$ cat src/rtl/l2_bus_pkg.sv
// Shared types and constants for the L2 port arbiter and its helpers.
package l2_bus_pkg;

    localparam int unsigned ADDR_W_DEF = 24;
    localparam int unsigned DATA_W_DEF = 8;

    // One-hot ownership of the downstream port.
    localparam logic [1:0] GRANT_NONE = 2'b00;
    localparam logic [1:0] GRANT_S0   = 2'b01;
    localparam logic [1:0] GRANT_S1   = 2'b10;

    typedef enum logic [2:0] {
        IDLE,
        BUSY,
        DONE,
        ERR,
        RELEASE
    } state_e;

endpackage

$ cat src/rtl/rr_pick2.sv
// Two-way round-robin pick: one-hot winner among two requests given a preference bit.
module rr_pick2
    import l2_bus_pkg::*;
(
    input  logic       req0,
    input  logic       req1,
    input  logic       prefer1,
    output logic [1:0] win,
    output logic       valid
);

    // Requester 0 wins when alone or when it is the preferred side of a tie.
    always_comb begin
        // NOTE: every output of a combinational block gets a default first, so no path can infer a latch.
        win = GRANT_NONE;
        if (req0 && (!req1 || !prefer1)) begin
            win = GRANT_S0;
        end else if (req1) begin
            win = GRANT_S1;
        end
        valid = req0 | req1;
    end

endmodule

$ cat src/rtl/l2_port_arbiter.sv
// Round-robin arbiter sharing one ce/rw/RDY memory port between two requesters,
// with a watchdog that aborts transactions the downstream never acknowledges.
module l2_port_arbiter
    import l2_bus_pkg::*;
#(
    parameter int unsigned ADDR_W  = ADDR_W_DEF,
    parameter int unsigned DATA_W  = DATA_W_DEF,
    parameter int unsigned TIMEOUT = 1024
) (
    input  logic              clk,
    input  logic              rst_n,
    input  logic              s0_ce,
    input  logic              s0_rw,
    input  logic [ADDR_W-1:0] s0_addr,
    input  logic [DATA_W-1:0] s0_wdata,
    output logic [DATA_W-1:0] s0_rdata,
    output logic              s0_rdy,
    input  logic              s1_ce,
    input  logic              s1_rw,
    input  logic [ADDR_W-1:0] s1_addr,
    input  logic [DATA_W-1:0] s1_wdata,
    output logic [DATA_W-1:0] s1_rdata,
    output logic              s1_rdy,
    output logic              m_ce,
    output logic              m_rw,
    output logic [ADDR_W-1:0] m_addr,
    output logic [DATA_W-1:0] m_wdata,
    input  logic [DATA_W-1:0] m_rdata,
    input  logic              m_rdy,
    output logic [1:0]        grant,
    output logic              timeout_err
);

    // Watchdog is sized to hold TIMEOUT; a disabled watchdog keeps a 1-bit idle counter.
    localparam int unsigned        WD_W    = (TIMEOUT > 0) ? $clog2(TIMEOUT + 1) : 1;
    localparam logic [WD_W-1:0]    WD_LAST = WD_W'((TIMEOUT > 0) ? TIMEOUT - 1 : 0);
    localparam logic [WD_W-1:0]    WD_MAX  = '1;

    state_e            state_q;
    state_e            state_d;
    logic              prefer1_q;
    logic [WD_W-1:0]   wd_cnt_q;
    logic [1:0]        win;
    logic              win_valid;
    logic              own_ce;
    logic              wd_fire;
    logic              rly_rdy;
    logic [DATA_W-1:0] rly_data;

    rr_pick2 u_pick (
        .req0    (s0_ce),
        .req1    (s1_ce),
        .prefer1 (prefer1_q),
        .win     (win),
        .valid   (win_valid)
    );

    assign own_ce  = (grant[0] & s0_ce) | (grant[1] & s1_ce);
    assign wd_fire = (TIMEOUT != 0) && (wd_cnt_q == WD_LAST) && !m_rdy;

    // State register.
    always_ff @(posedge clk or negedge rst_n) begin
        // NOTE: sequential state uses non-blocking (<=) so every flop samples pre-edge values.
        if (!rst_n) begin
            state_q <= IDLE;
        end else begin
            state_q <= state_d;
        end
    end

    // Next-state logic for the transaction life cycle.
    always_comb begin
        state_d = state_q;
        unique case (state_q)
            IDLE:    if (win_valid) state_d = BUSY;
            BUSY:    if (m_rdy) state_d = DONE;
                     else if (wd_fire) state_d = ERR;
            DONE:    if (!m_rdy) state_d = DONE == DONE ? RELEASE : RELEASE;
            ERR:     state_d = RELEASE;
            RELEASE: if (!own_ce) state_d = IDLE;
            default: state_d = IDLE;
        endcase
    end

    // Downstream request registers, ownership, round-robin pointer and watchdog.
    always_ff @(posedge clk or negedge rst_n) begin
        if (!rst_n) begin
            m_ce      <= 1'b0;
            m_rw      <= 1'b0;
            m_addr    <= '0;
            m_wdata   <= '0;
            grant     <= GRANT_NONE;
            prefer1_q <= 1'b0;
            wd_cnt_q  <= '0;
        end else begin
            m_ce <= (state_d == BUSY) || (state_d == DONE);
            if (state_q == IDLE && win_valid) begin
                grant    <= win;
                m_rw     <= win[1] ? s1_rw    : s0_rw;
                m_addr   <= win[1] ? s1_addr  : s0_addr;
                m_wdata  <= win[1] ? s1_wdata : s0_wdata;
                wd_cnt_q <= '0;
            end
            if (state_q == BUSY && TIMEOUT != 0 && wd_cnt_q != WD_MAX) begin
                wd_cnt_q <= wd_cnt_q + WD_W'(1);
            end
            if (state_q == RELEASE && !own_ce) begin
                grant     <= GRANT_NONE;
                prefer1_q <= grant[0];
            end
        end
    end

    // Relay ready/data to the owner only: live in DONE, forced ready with zero data in ERR.
    always_comb begin
        rly_rdy  = 1'b0;
        rly_data = '0;
        if (state_q == DONE) begin
            rly_rdy  = m_rdy;
            rly_data = m_rdata;
        end else if (state_q == ERR) begin
            rly_rdy  = 1'b1;
        end
    end

    assign s0_rdy      = grant[0] & rly_rdy;
    assign s1_rdy      = grant[1] & rly_rdy;
    assign s0_rdata    = grant[0] ? rly_data : '0;
    assign s1_rdata    = grant[1] ? rly_data : '0;
    assign timeout_err = (state_q == ERR);

endmodule

$ cat config.mk
export PLATFORM = asap7
export DESIGN_NAME = l2_port_arbiter
export DESIGN_NICKNAME = d
export VERILOG_FILES = /design/src/rtl/l2_bus_pkg.sv /design/src/rtl/rr_pick2.sv /design/src/rtl/l2_port_arbiter.sv
export SDC_FILE = /design/constraint.sdc
export NUM_CORES = 1
export LEC_CHECK = 0
export BUFFER_PORTS_ARGS = -buffer_cell BUFx4_ASAP7_75t_R
export CORE_MARGIN = 3
export CORE_UTILIZATION = 45
export CORNER = WC
export DETAILED_ROUTE_END_ITERATION = 7
export PLACE_DENSITY = 0.8
export SLEW_MARGIN = 15
export SYNTH_ARGS = -nofsm -noshare
export SYNTH_HDL_FRONTEND = slang
export SYNTH_SLANG_ARGS = --single-unit
$ cat constraint.sdc
# times in ps, capacitances in fF
create_clock -name clk -period 460 [get_ports clk]
set_input_delay 0 -clock clk [delete_from_list [all_inputs] [get_ports clk]]
set_output_delay 0 -clock clk [all_outputs]
set_load 5 [all_outputs]
Word-level counts from Yosys, hierarchy flattened --
Index checks and enable logic that the tools add are counted.
Word-level totals: flip-flop bits (word level) 51, bits of input ports 79, output and inout port bits 55
Operators by class: add/subtract/negate cells 1, equal/unequal tests 8, muxes and demuxes 20, bitwise logic cells 6, reductions and logical operators 14
Operators by type and width (number):
- $mux W8 | 4
- $mux W24 | 1
- $mux W11 | 2
- $mux W3 | 5
- $pmux W3 S5 | 1
- $add A11 B1 Y11 const B | 1
- $eq A11 B10 Y1 const B | 1
- $ne A11 B11 Y1 const B | 1
- $eq A3 B2 Y1 const B | 3
- $mux W2 | 4
- $eq A3 B1 Y1 const B | 2
- $logic_and A1 B1 Y1 | 5
- $and A1 B1 Y1 | 4
- $logic_not A1 Y1 | 4
- $reduce_bool A2 Y1 | 2
- $eq A3 B3 Y1 const B | 1
- $logic_not A3 Y1 | 1
- $mux W1 | 3
- $logic_or A1 B1 Y1 | 2
- $or A1 B1 Y1 | 2

Logic depth before layout (Yosys ltp) --
Gate-level depths: netlist (run 1).
depth after elaboration 7, gate-level depth with buffers 6

Modules after synthesis --
Synthesis (run 1) repeated with hierarchy kept, for this count alone.
Second synthesis, totals: cell total of the unflattened synthesis 356, area, all modules 45.504 um^2
Modules (own cells, without submodules):
- l2_port_arbiter | times used 1, cells an instance 352, area an instance 45.111 um^2
- rr_pick2 | times used 1, cells an instance 4, area an instance 0.394 um^2

Worst setup path after synthesis (run 1) --
OpenSTA, ideal clock, no wires.
kind register to register, start point register wd_cnt_q[0], end point register wd_cnt_q[1], setup time 35.7 ps, arrival 416.4 ps, path slack 7.9 ps, stages on the path, launching flop included 5, path buffers 0, clock period less this slack 452.1 ps, cells stage by stage DFFASRHQNx1 > OR5x1 > OR4x2 > AOI21x1 > AO221x2
On the way: word-level cells in the longest chain between the ends 3, elaborated cells between the ends (all ways) 5, classes of those cells add/sub (1); eq/ne (1); mux (1); reduce/logical (2)
Ends and longest elaborated chain:
- start: declaration | RTL line l2_port_arbiter.sv:42 | logic [WD_W-1:0] wd_cnt_q;
- start signal: assignment | RTL line l2_port_arbiter.sv:105 | wd_cnt_q <= wd_cnt_q + WD_W'(1);
- branches (longest 3 deep; another with $add A11 B1 Y11)
Several ways; the timed one is not identified. A chain may end at the register's enable or synchronous reset.

Worst setup path in the final report (run 1) --
start point register state_q[1], end point register m_addr[17]
On the way: word-level cells in the longest chain between the ends 2
Ends and longest elaborated chain:
- start: declaration | RTL line l2_port_arbiter.sv:39 | state_e state_q;
- start signal: assignment | RTL line l2_port_arbiter.sv:67 | state_q <= state_d;
- $logic_not A3 Y1 | RTL line l2_port_arbiter.sv:97 | if (state_q == IDLE && win_valid) begin
- $logic_and A1 B1 Y1 | RTL line l2_port_arbiter.sv:97
- end signal: assignment | RTL line l2_port_arbiter.sv:100 | m_addr <= win[1] ? s1_addr : s0_addr;
- end: declaration | RTL line l2_port_arbiter.sv:26 | output logic [ADDR_W-1:0] m_addr,
Every way passes these cells.

==> impl_metrics.ini, run 1 <==
[outcome]
status = finished, final reports clean

[sta]
rsz0062_at_grt = no
max-slew-margin-rel_pct = 46.47
fin_ws_ps = 10.39
slew_viol_final = 0
whs_ps = 2.775
finalCritPeriodShare_pct = 97.74
final.setup.tns_ps = 0
setup_violations = 0
fmax_mhz = 2224
hold_violations = 0
finalCriticalPeriod_ps = 449.6
max_slew.worst_pin.slew_ps = 171.3
finalClockSkew_ps = 12.64

[place]
gp_congestion = 0.5237
dp_slack_ps = 28.48
placed_cell_area_um2 = 66.32
dp_hpwl_um = 1176
io_buffers = 133

[cells_and_area]
final_nets = 755
num_antenna_cells = 0
design_area_um2 = 77.55
syn2layout_area_growth_pct = 59.35
drive_above_1_share_pct = 65.88

[die]
die_area_um2 = 268.9
die_h_um = 16.40
coreArea_um2 = 103.6
start_util_pct = 46.99
num_io_pins = 134
fp.dieW_um = 16.40
rows = 37

[yosys]
ys_ff_latch = 51
yosysUniqueCellTypes = 28
synth-seq-area-share_pct = 39.72
async_reset_ff_share_pct = 100.0
synthAdderAreaFrac_pct = 0
synth_compound_area_share_pct = 28.61
synth_comb_area_leader = compound AO/OA/AOI/OAI gates
synth-xor-area-share_pct = 0
ys.flop_type = DFFASRHQNx1
synth.avg_cell_area_um2 = 0.1394
synthSimpleGateAreaFrac_pct = 24.00
synth_area_um2 = 48.67
syn_inst = 349
yosys_warnings = 1

[detailed_routing]
wl_per_cell_um = 2.214
vias = 4717
dr.pass1.iters = 3
viasPerCell = 6.281
drc = 0
drt-initial-drc-count = 76
antenna_left = 0
finalWirelength_um = 1663

[setup_path]
path_cells = BUFx2 > OA211x2 > NAND2x1 > BUFx4f > OA31x2 > BUFx2
slowest_delay_ps = 109
crit_family = compound AO/OA/AOI/OAI gates
criticalPathCategory = reg2reg
arrival_ps = 516
crit_fanout = 24
critical_path_depth = 6
required_ps = 526
critPathSlowestCell = DFFASRHQNx1
r2r_cells = 6
cp-start-kind = flop
end_kind = flop
critPathBufInv = 3
critPathMostFrequentCell = BUFx2

[clock_tree]
cts-buffers-inserted = 5
cts_root_buf = BUFx2
cts_tree = built
cts_max_level = 2
clk_latency_ps = 92
cts_buffer_depth = 2
cts.clk_slew.worst_paths_ps = 82
clkSinkCount = 51

[grt]
grt_overflow = 0
grt_start_max_net_pins = 52
grt_use_total_pct = 7.110
grt_pass1_wl_um = 2399
grt_pass1_vias = 4458

[power]
finalPower_uw = 765.5
ir_worst_vdd_mv = 5.305
leakagePower_nw = 890.0
power.density_nw_per_um2 = 9871

[hold_path]
min_path_type = in2async

[job]
cap_violations = 0
[through the flow]
step                      std cells  util, %
after floorplan                 399        -
after global placement          601    64.03
after detailed placement        601    64.03
after CTS                       733    73.58
after global routing            751    74.87
final                           751    74.87
[path summary, 6_finish.rpt]
kind / slack (ps) / to / startpoint
max in group asynchronous: 402 / m_addr[12]$_DFFE_PN0P_ / rst_n
setup / recovery: 10 / m_addr[17]$_DFFE_PN0P_ / state_q[1]$_DFF_PN0_
setup reg to reg: 10 / m_addr[17]$_DFFE_PN0P_ / state_q[1]$_DFF_PN0_
hold reg to reg: 90 / prefer1_q$_DFFE_PN0P_ / prefer1_q$_DFFE_PN0P_
hold / removal: 3 / m_addr[4]$_DFFE_PN0P_ / rst_n
min in group clk: 5 / state_q[0]$_DFF_PN0_ / m_rdy
[layout make-up]
cell class	instances	area (µm²)
Tap cell	74	2.158
Timing Repair Buffer	290	25.25
Multi-Input combinational cell	226	25.60
Tie cell	51	2.231
Inverter	51	2.231
Fill cell	458	26.03
Clock inverter	2	0.1750
Clock buffer	6	0.5686
Sequential cell	51	19.33
[cell families after synthesis]
logic type | Yosys count
and+or+nand+nor | 129
AOI/OAI and AO/OA | 97
other | 1
DFF | 51
buffers and inverters | 71
[Yosys cell counts (5+ instances only)]
cell / n / area (µm²)
OA21x2: 5 / 0.5103
NOR2x1: 8 / 0.6998
DFFASRHQNx1: 51 / 19.33
AND3x1: 7 / 0.6124
INVx1: 51 / 2.231
AO21x1: 38 / 3.324
AO221x2: 5 / 0.8019
OA31x2: 34 / 7.436
AND2x2: 91 / 7.961
BUFx2: 20 / 1.458
[power by group]
group	total, mW	switching (mW)	leakage, nW	internal, mW
Combinational	0.529	0.259	755	0.269
Clock	0.0532	0.0350	11.8	0.0181
Sequential	0.184	0.0179	124	0.166
[sequential cells by signal, indices dropped and copies added (netlist names)]
name,flops
state_q,3
grant,2
m_rw,1
m_addr,24
prefer1_q,1
m_ce,1
m_wdata,8
wd_cnt_q,11
[worst reg2reg max path, stage by stage (launching register included)]
cell         delay [ps]
DFFASRHQNx1         109
BUFx2                46
OA211x2              69
NAND2x1              28
BUFx4f               62
OA31x2               86
BUFx2                27
[metal layers]
metal	vias to the layer above	track usage (%)	routed length [µm]	part of all wire, %
M4	90	3.326	235	14
M6	0	0	0	0
M7	-	0	0	0
M3	357	14.54	802	48
M1	1766	-	-	-
M5	0	3.303	139	8.4
M2	2504	13.48	485	29
[cells in the final DEF (no fill, tap or decap), types with 5 or more instances in the layout]
cell         netlist  routed
OA31x2            34      34
INVx1             51      51
AND2x2            91      91
AO221x2            5       5
NOR2x1             8       8
BUFx2             20     158
AND3x1             7       7
AO21x1            38      38
DFFASRHQNx1       51      51
TIEHIx1            1      51
OA21x2             5       5
BUFx4              0     133
[what timing repair did]
item,in CTS,in global routing
endpoints found under the setup margin,16,24
cloned,0,0
endpoints found under the hold margin,89,18
pin swaps,0,0
hold buffers,123,18
setup buffers,1,0
Note: power is estimated with default switching activity, not from simulation.
==> run 2, diff against run 1 <==
Settings changed: PLACE_DENSITY 0.8 to 0.77.
Clock period 460 ps to 440 ps, I/O delays scaled along.
==> impl_metrics.ini, run 2 (same netlist as run 1, synthesis figures left out) <==
[outcome]
status = finished, final reports clean

[power]
power.density_nw_per_um2 = 9658
ir_worst_vdd_mv = 5.219
leakagePower_nw = 919.0
finalPower_uw = 760.9

[sta]
finalCritPeriodShare_pct = 95.95
whs_ps = 4.645
max_slew.worst_pin.slew_ps = 132.3
finalCriticalPeriod_ps = 422.2
setup_violations = 0
slew_viol_final = 0
fmax_mhz = 2369
finalClockSkew_ps = 12.64
hold_violations = 0
final.setup.tns_ps = 0
max-slew-margin-rel_pct = 58.67
rsz0062_at_grt = no

[detailed_routing]
wl_m3_um = 789
drc = 0
dr.pass1.iters = 3
finalWirelength_um = 1661
routedLengthm2_um = 518
drt-initial-drc-count = 105
wl_per_cell_um = 2.191
viasPerCell = 6.166
antenna_left = 0
vias = 4674
m4_wirelength_um = 222

[die]
fp.dieW_um = 16.40
coreArea_um2 = 103.6
start_util_pct = 46.99
die_h_um = 16.40
rows = 37
num_io_pins = 134
die_area_um2 = 268.9

[grt]
grt_use_m2_pct = 13.97
grt_start_max_net_pins = 52
grt_pass1_wl_um = 2405
grt_busiest_layer = M2
grt_overflow = 0
grt_use_total_pct = 7.008
grt_pass1_vias = 4441
groute.layer.m4.usage_pct = 3.091
use_m3_pct = 13.96

[setup_path]
r2r_slack_ps = 18
arrival_ps = 483
criticalPathCategory = reg2reg
end_kind = flop
crit_fanout = 10
crit_start = wd_cnt_q[4]$_DFFE_PN0P_
r2r_cells = 4
required_ps = 501
cp-start-kind = flop
worstReg2RegEnd = wd_cnt_q[2]$_DFFE_PN0P_
r2r_start = wd_cnt_q[4]$_DFFE_PN0P_
crit_path_end = wd_cnt_q[2]$_DFFE_PN0P_

[cells_and_area]
final_nets = 762
regMostFlops = m_addr
num_antenna_cells = 0
drive_above_1_share_pct = 66.52
syn2layout_area_growth_pct = 61.89
final_cell_mix = BUFx2 (160), BUFx4 (120), AND2x2 (90)
reg.largest.list = m_addr (24), wd_cnt_q (11), m_wdata (8)
largest_reg_flops = 24
layout_commonest_cell = BUFx2

[clock_tree]
cts.clk_slew.worst_paths_ps = 73
cts_buffer_depth = 2
cts_tree = built
clkSinkCount = 51
cts_root_buf = BUFx2
cts_max_level = 2
clk_latency_ps = 90
cts-buffers-inserted = 5

[place]
dp_hpwl_um = 1143
io_buffers = 133
gp_congestion = 0.5290

[hold_path]
min_path_type = in2reg

[job]
cap_violations = 0
run 2: cell count changes in the layout (fill, tap and decap cells not counted), sizes merged:
cell | before | now
BUF | 296 | 303
run 2: worst min-delay path by stage:
stage,startpoint,endpoint,slack (ps),cells past startpoint
after floorplan,rst_n,grant[0]$_DFFE_PN0P_,-28,0
after global placement,m_rdy,state_q[0]$_DFF_PN0_,37,2
after detailed placement,m_rdy,state_q[0]$_DFF_PN0_,37,2
after CTS,s1_addr[20],m_addr[20]$_DFFE_PN0P_,-25,3
after global routing,s1_addr[20],m_addr[20]$_DFFE_PN0P_,0.5,4
final,s1_addr[20],m_addr[20]$_DFFE_PN0P_,5,4
run 2: per-layer routing:
metal	part of all wire (%)	up-vias
M7	0	-
M6	0	0
M5	7.9	0
M4	13	87
M3	48	351
M2	31	2456
M1	-	1780
run 2: what timing repair did:
action,4_1_cts,5_1_grt
hold buffers,124,17
hold endpoints to repair,89,9
gates cloned,1,1
setup endpoints to repair,16,23
setup buffers,2,2
run 2: final cells by class:
class | instances | area, µm²
Sequential cell | 51 | 19.33
Clock inverter | 2 | 0.1750
Clock buffer | 6 | 0.5686
Tap cell | 74 | 2.158
Tie cell | 51 | 2.231
Multi-Input combinational cell | 226 | 25.89
Inverter | 51 | 2.231
Fill cell | 466 | 24.79
Timing Repair Buffer | 297 | 26.20
run 2: worst max-delay path: stages, from the launching register on:
cell and delay, ps:
DFFASRHQNx1 115, OR5x1 84, OR4x2 73, AOI21x1 58, AO221x2 66
run 2: power breakdown:
group | leakage, nW | internal (mW) | switching [mW]
combinational | 784 | 0.253 | 0.262
clock | 11.8 | 0.0188 | 0.0357
sequential | 124 | 0.173 | 0.0175
total | 919 | 0.445 | 0.315
run 2: per-stage QoR:
| step | utilization [%] | instances | area (µm²) | worst slack, ps |
|---|---|---|---|---|
| floorplan | - | 399 | 50.86 | -11.32 |
| global placement | 64.26 | 603 | 66.56 | 34.86 |
| detailed placement | 64.26 | 603 | 66.56 | 29.71 |
| CTS | 74.13 | 738 | 76.78 | 1.892 |
| global route | 76.07 | 758 | 78.79 | 3.587 |
| finish | 76.07 | 758 | 78.79 | 17.84 |
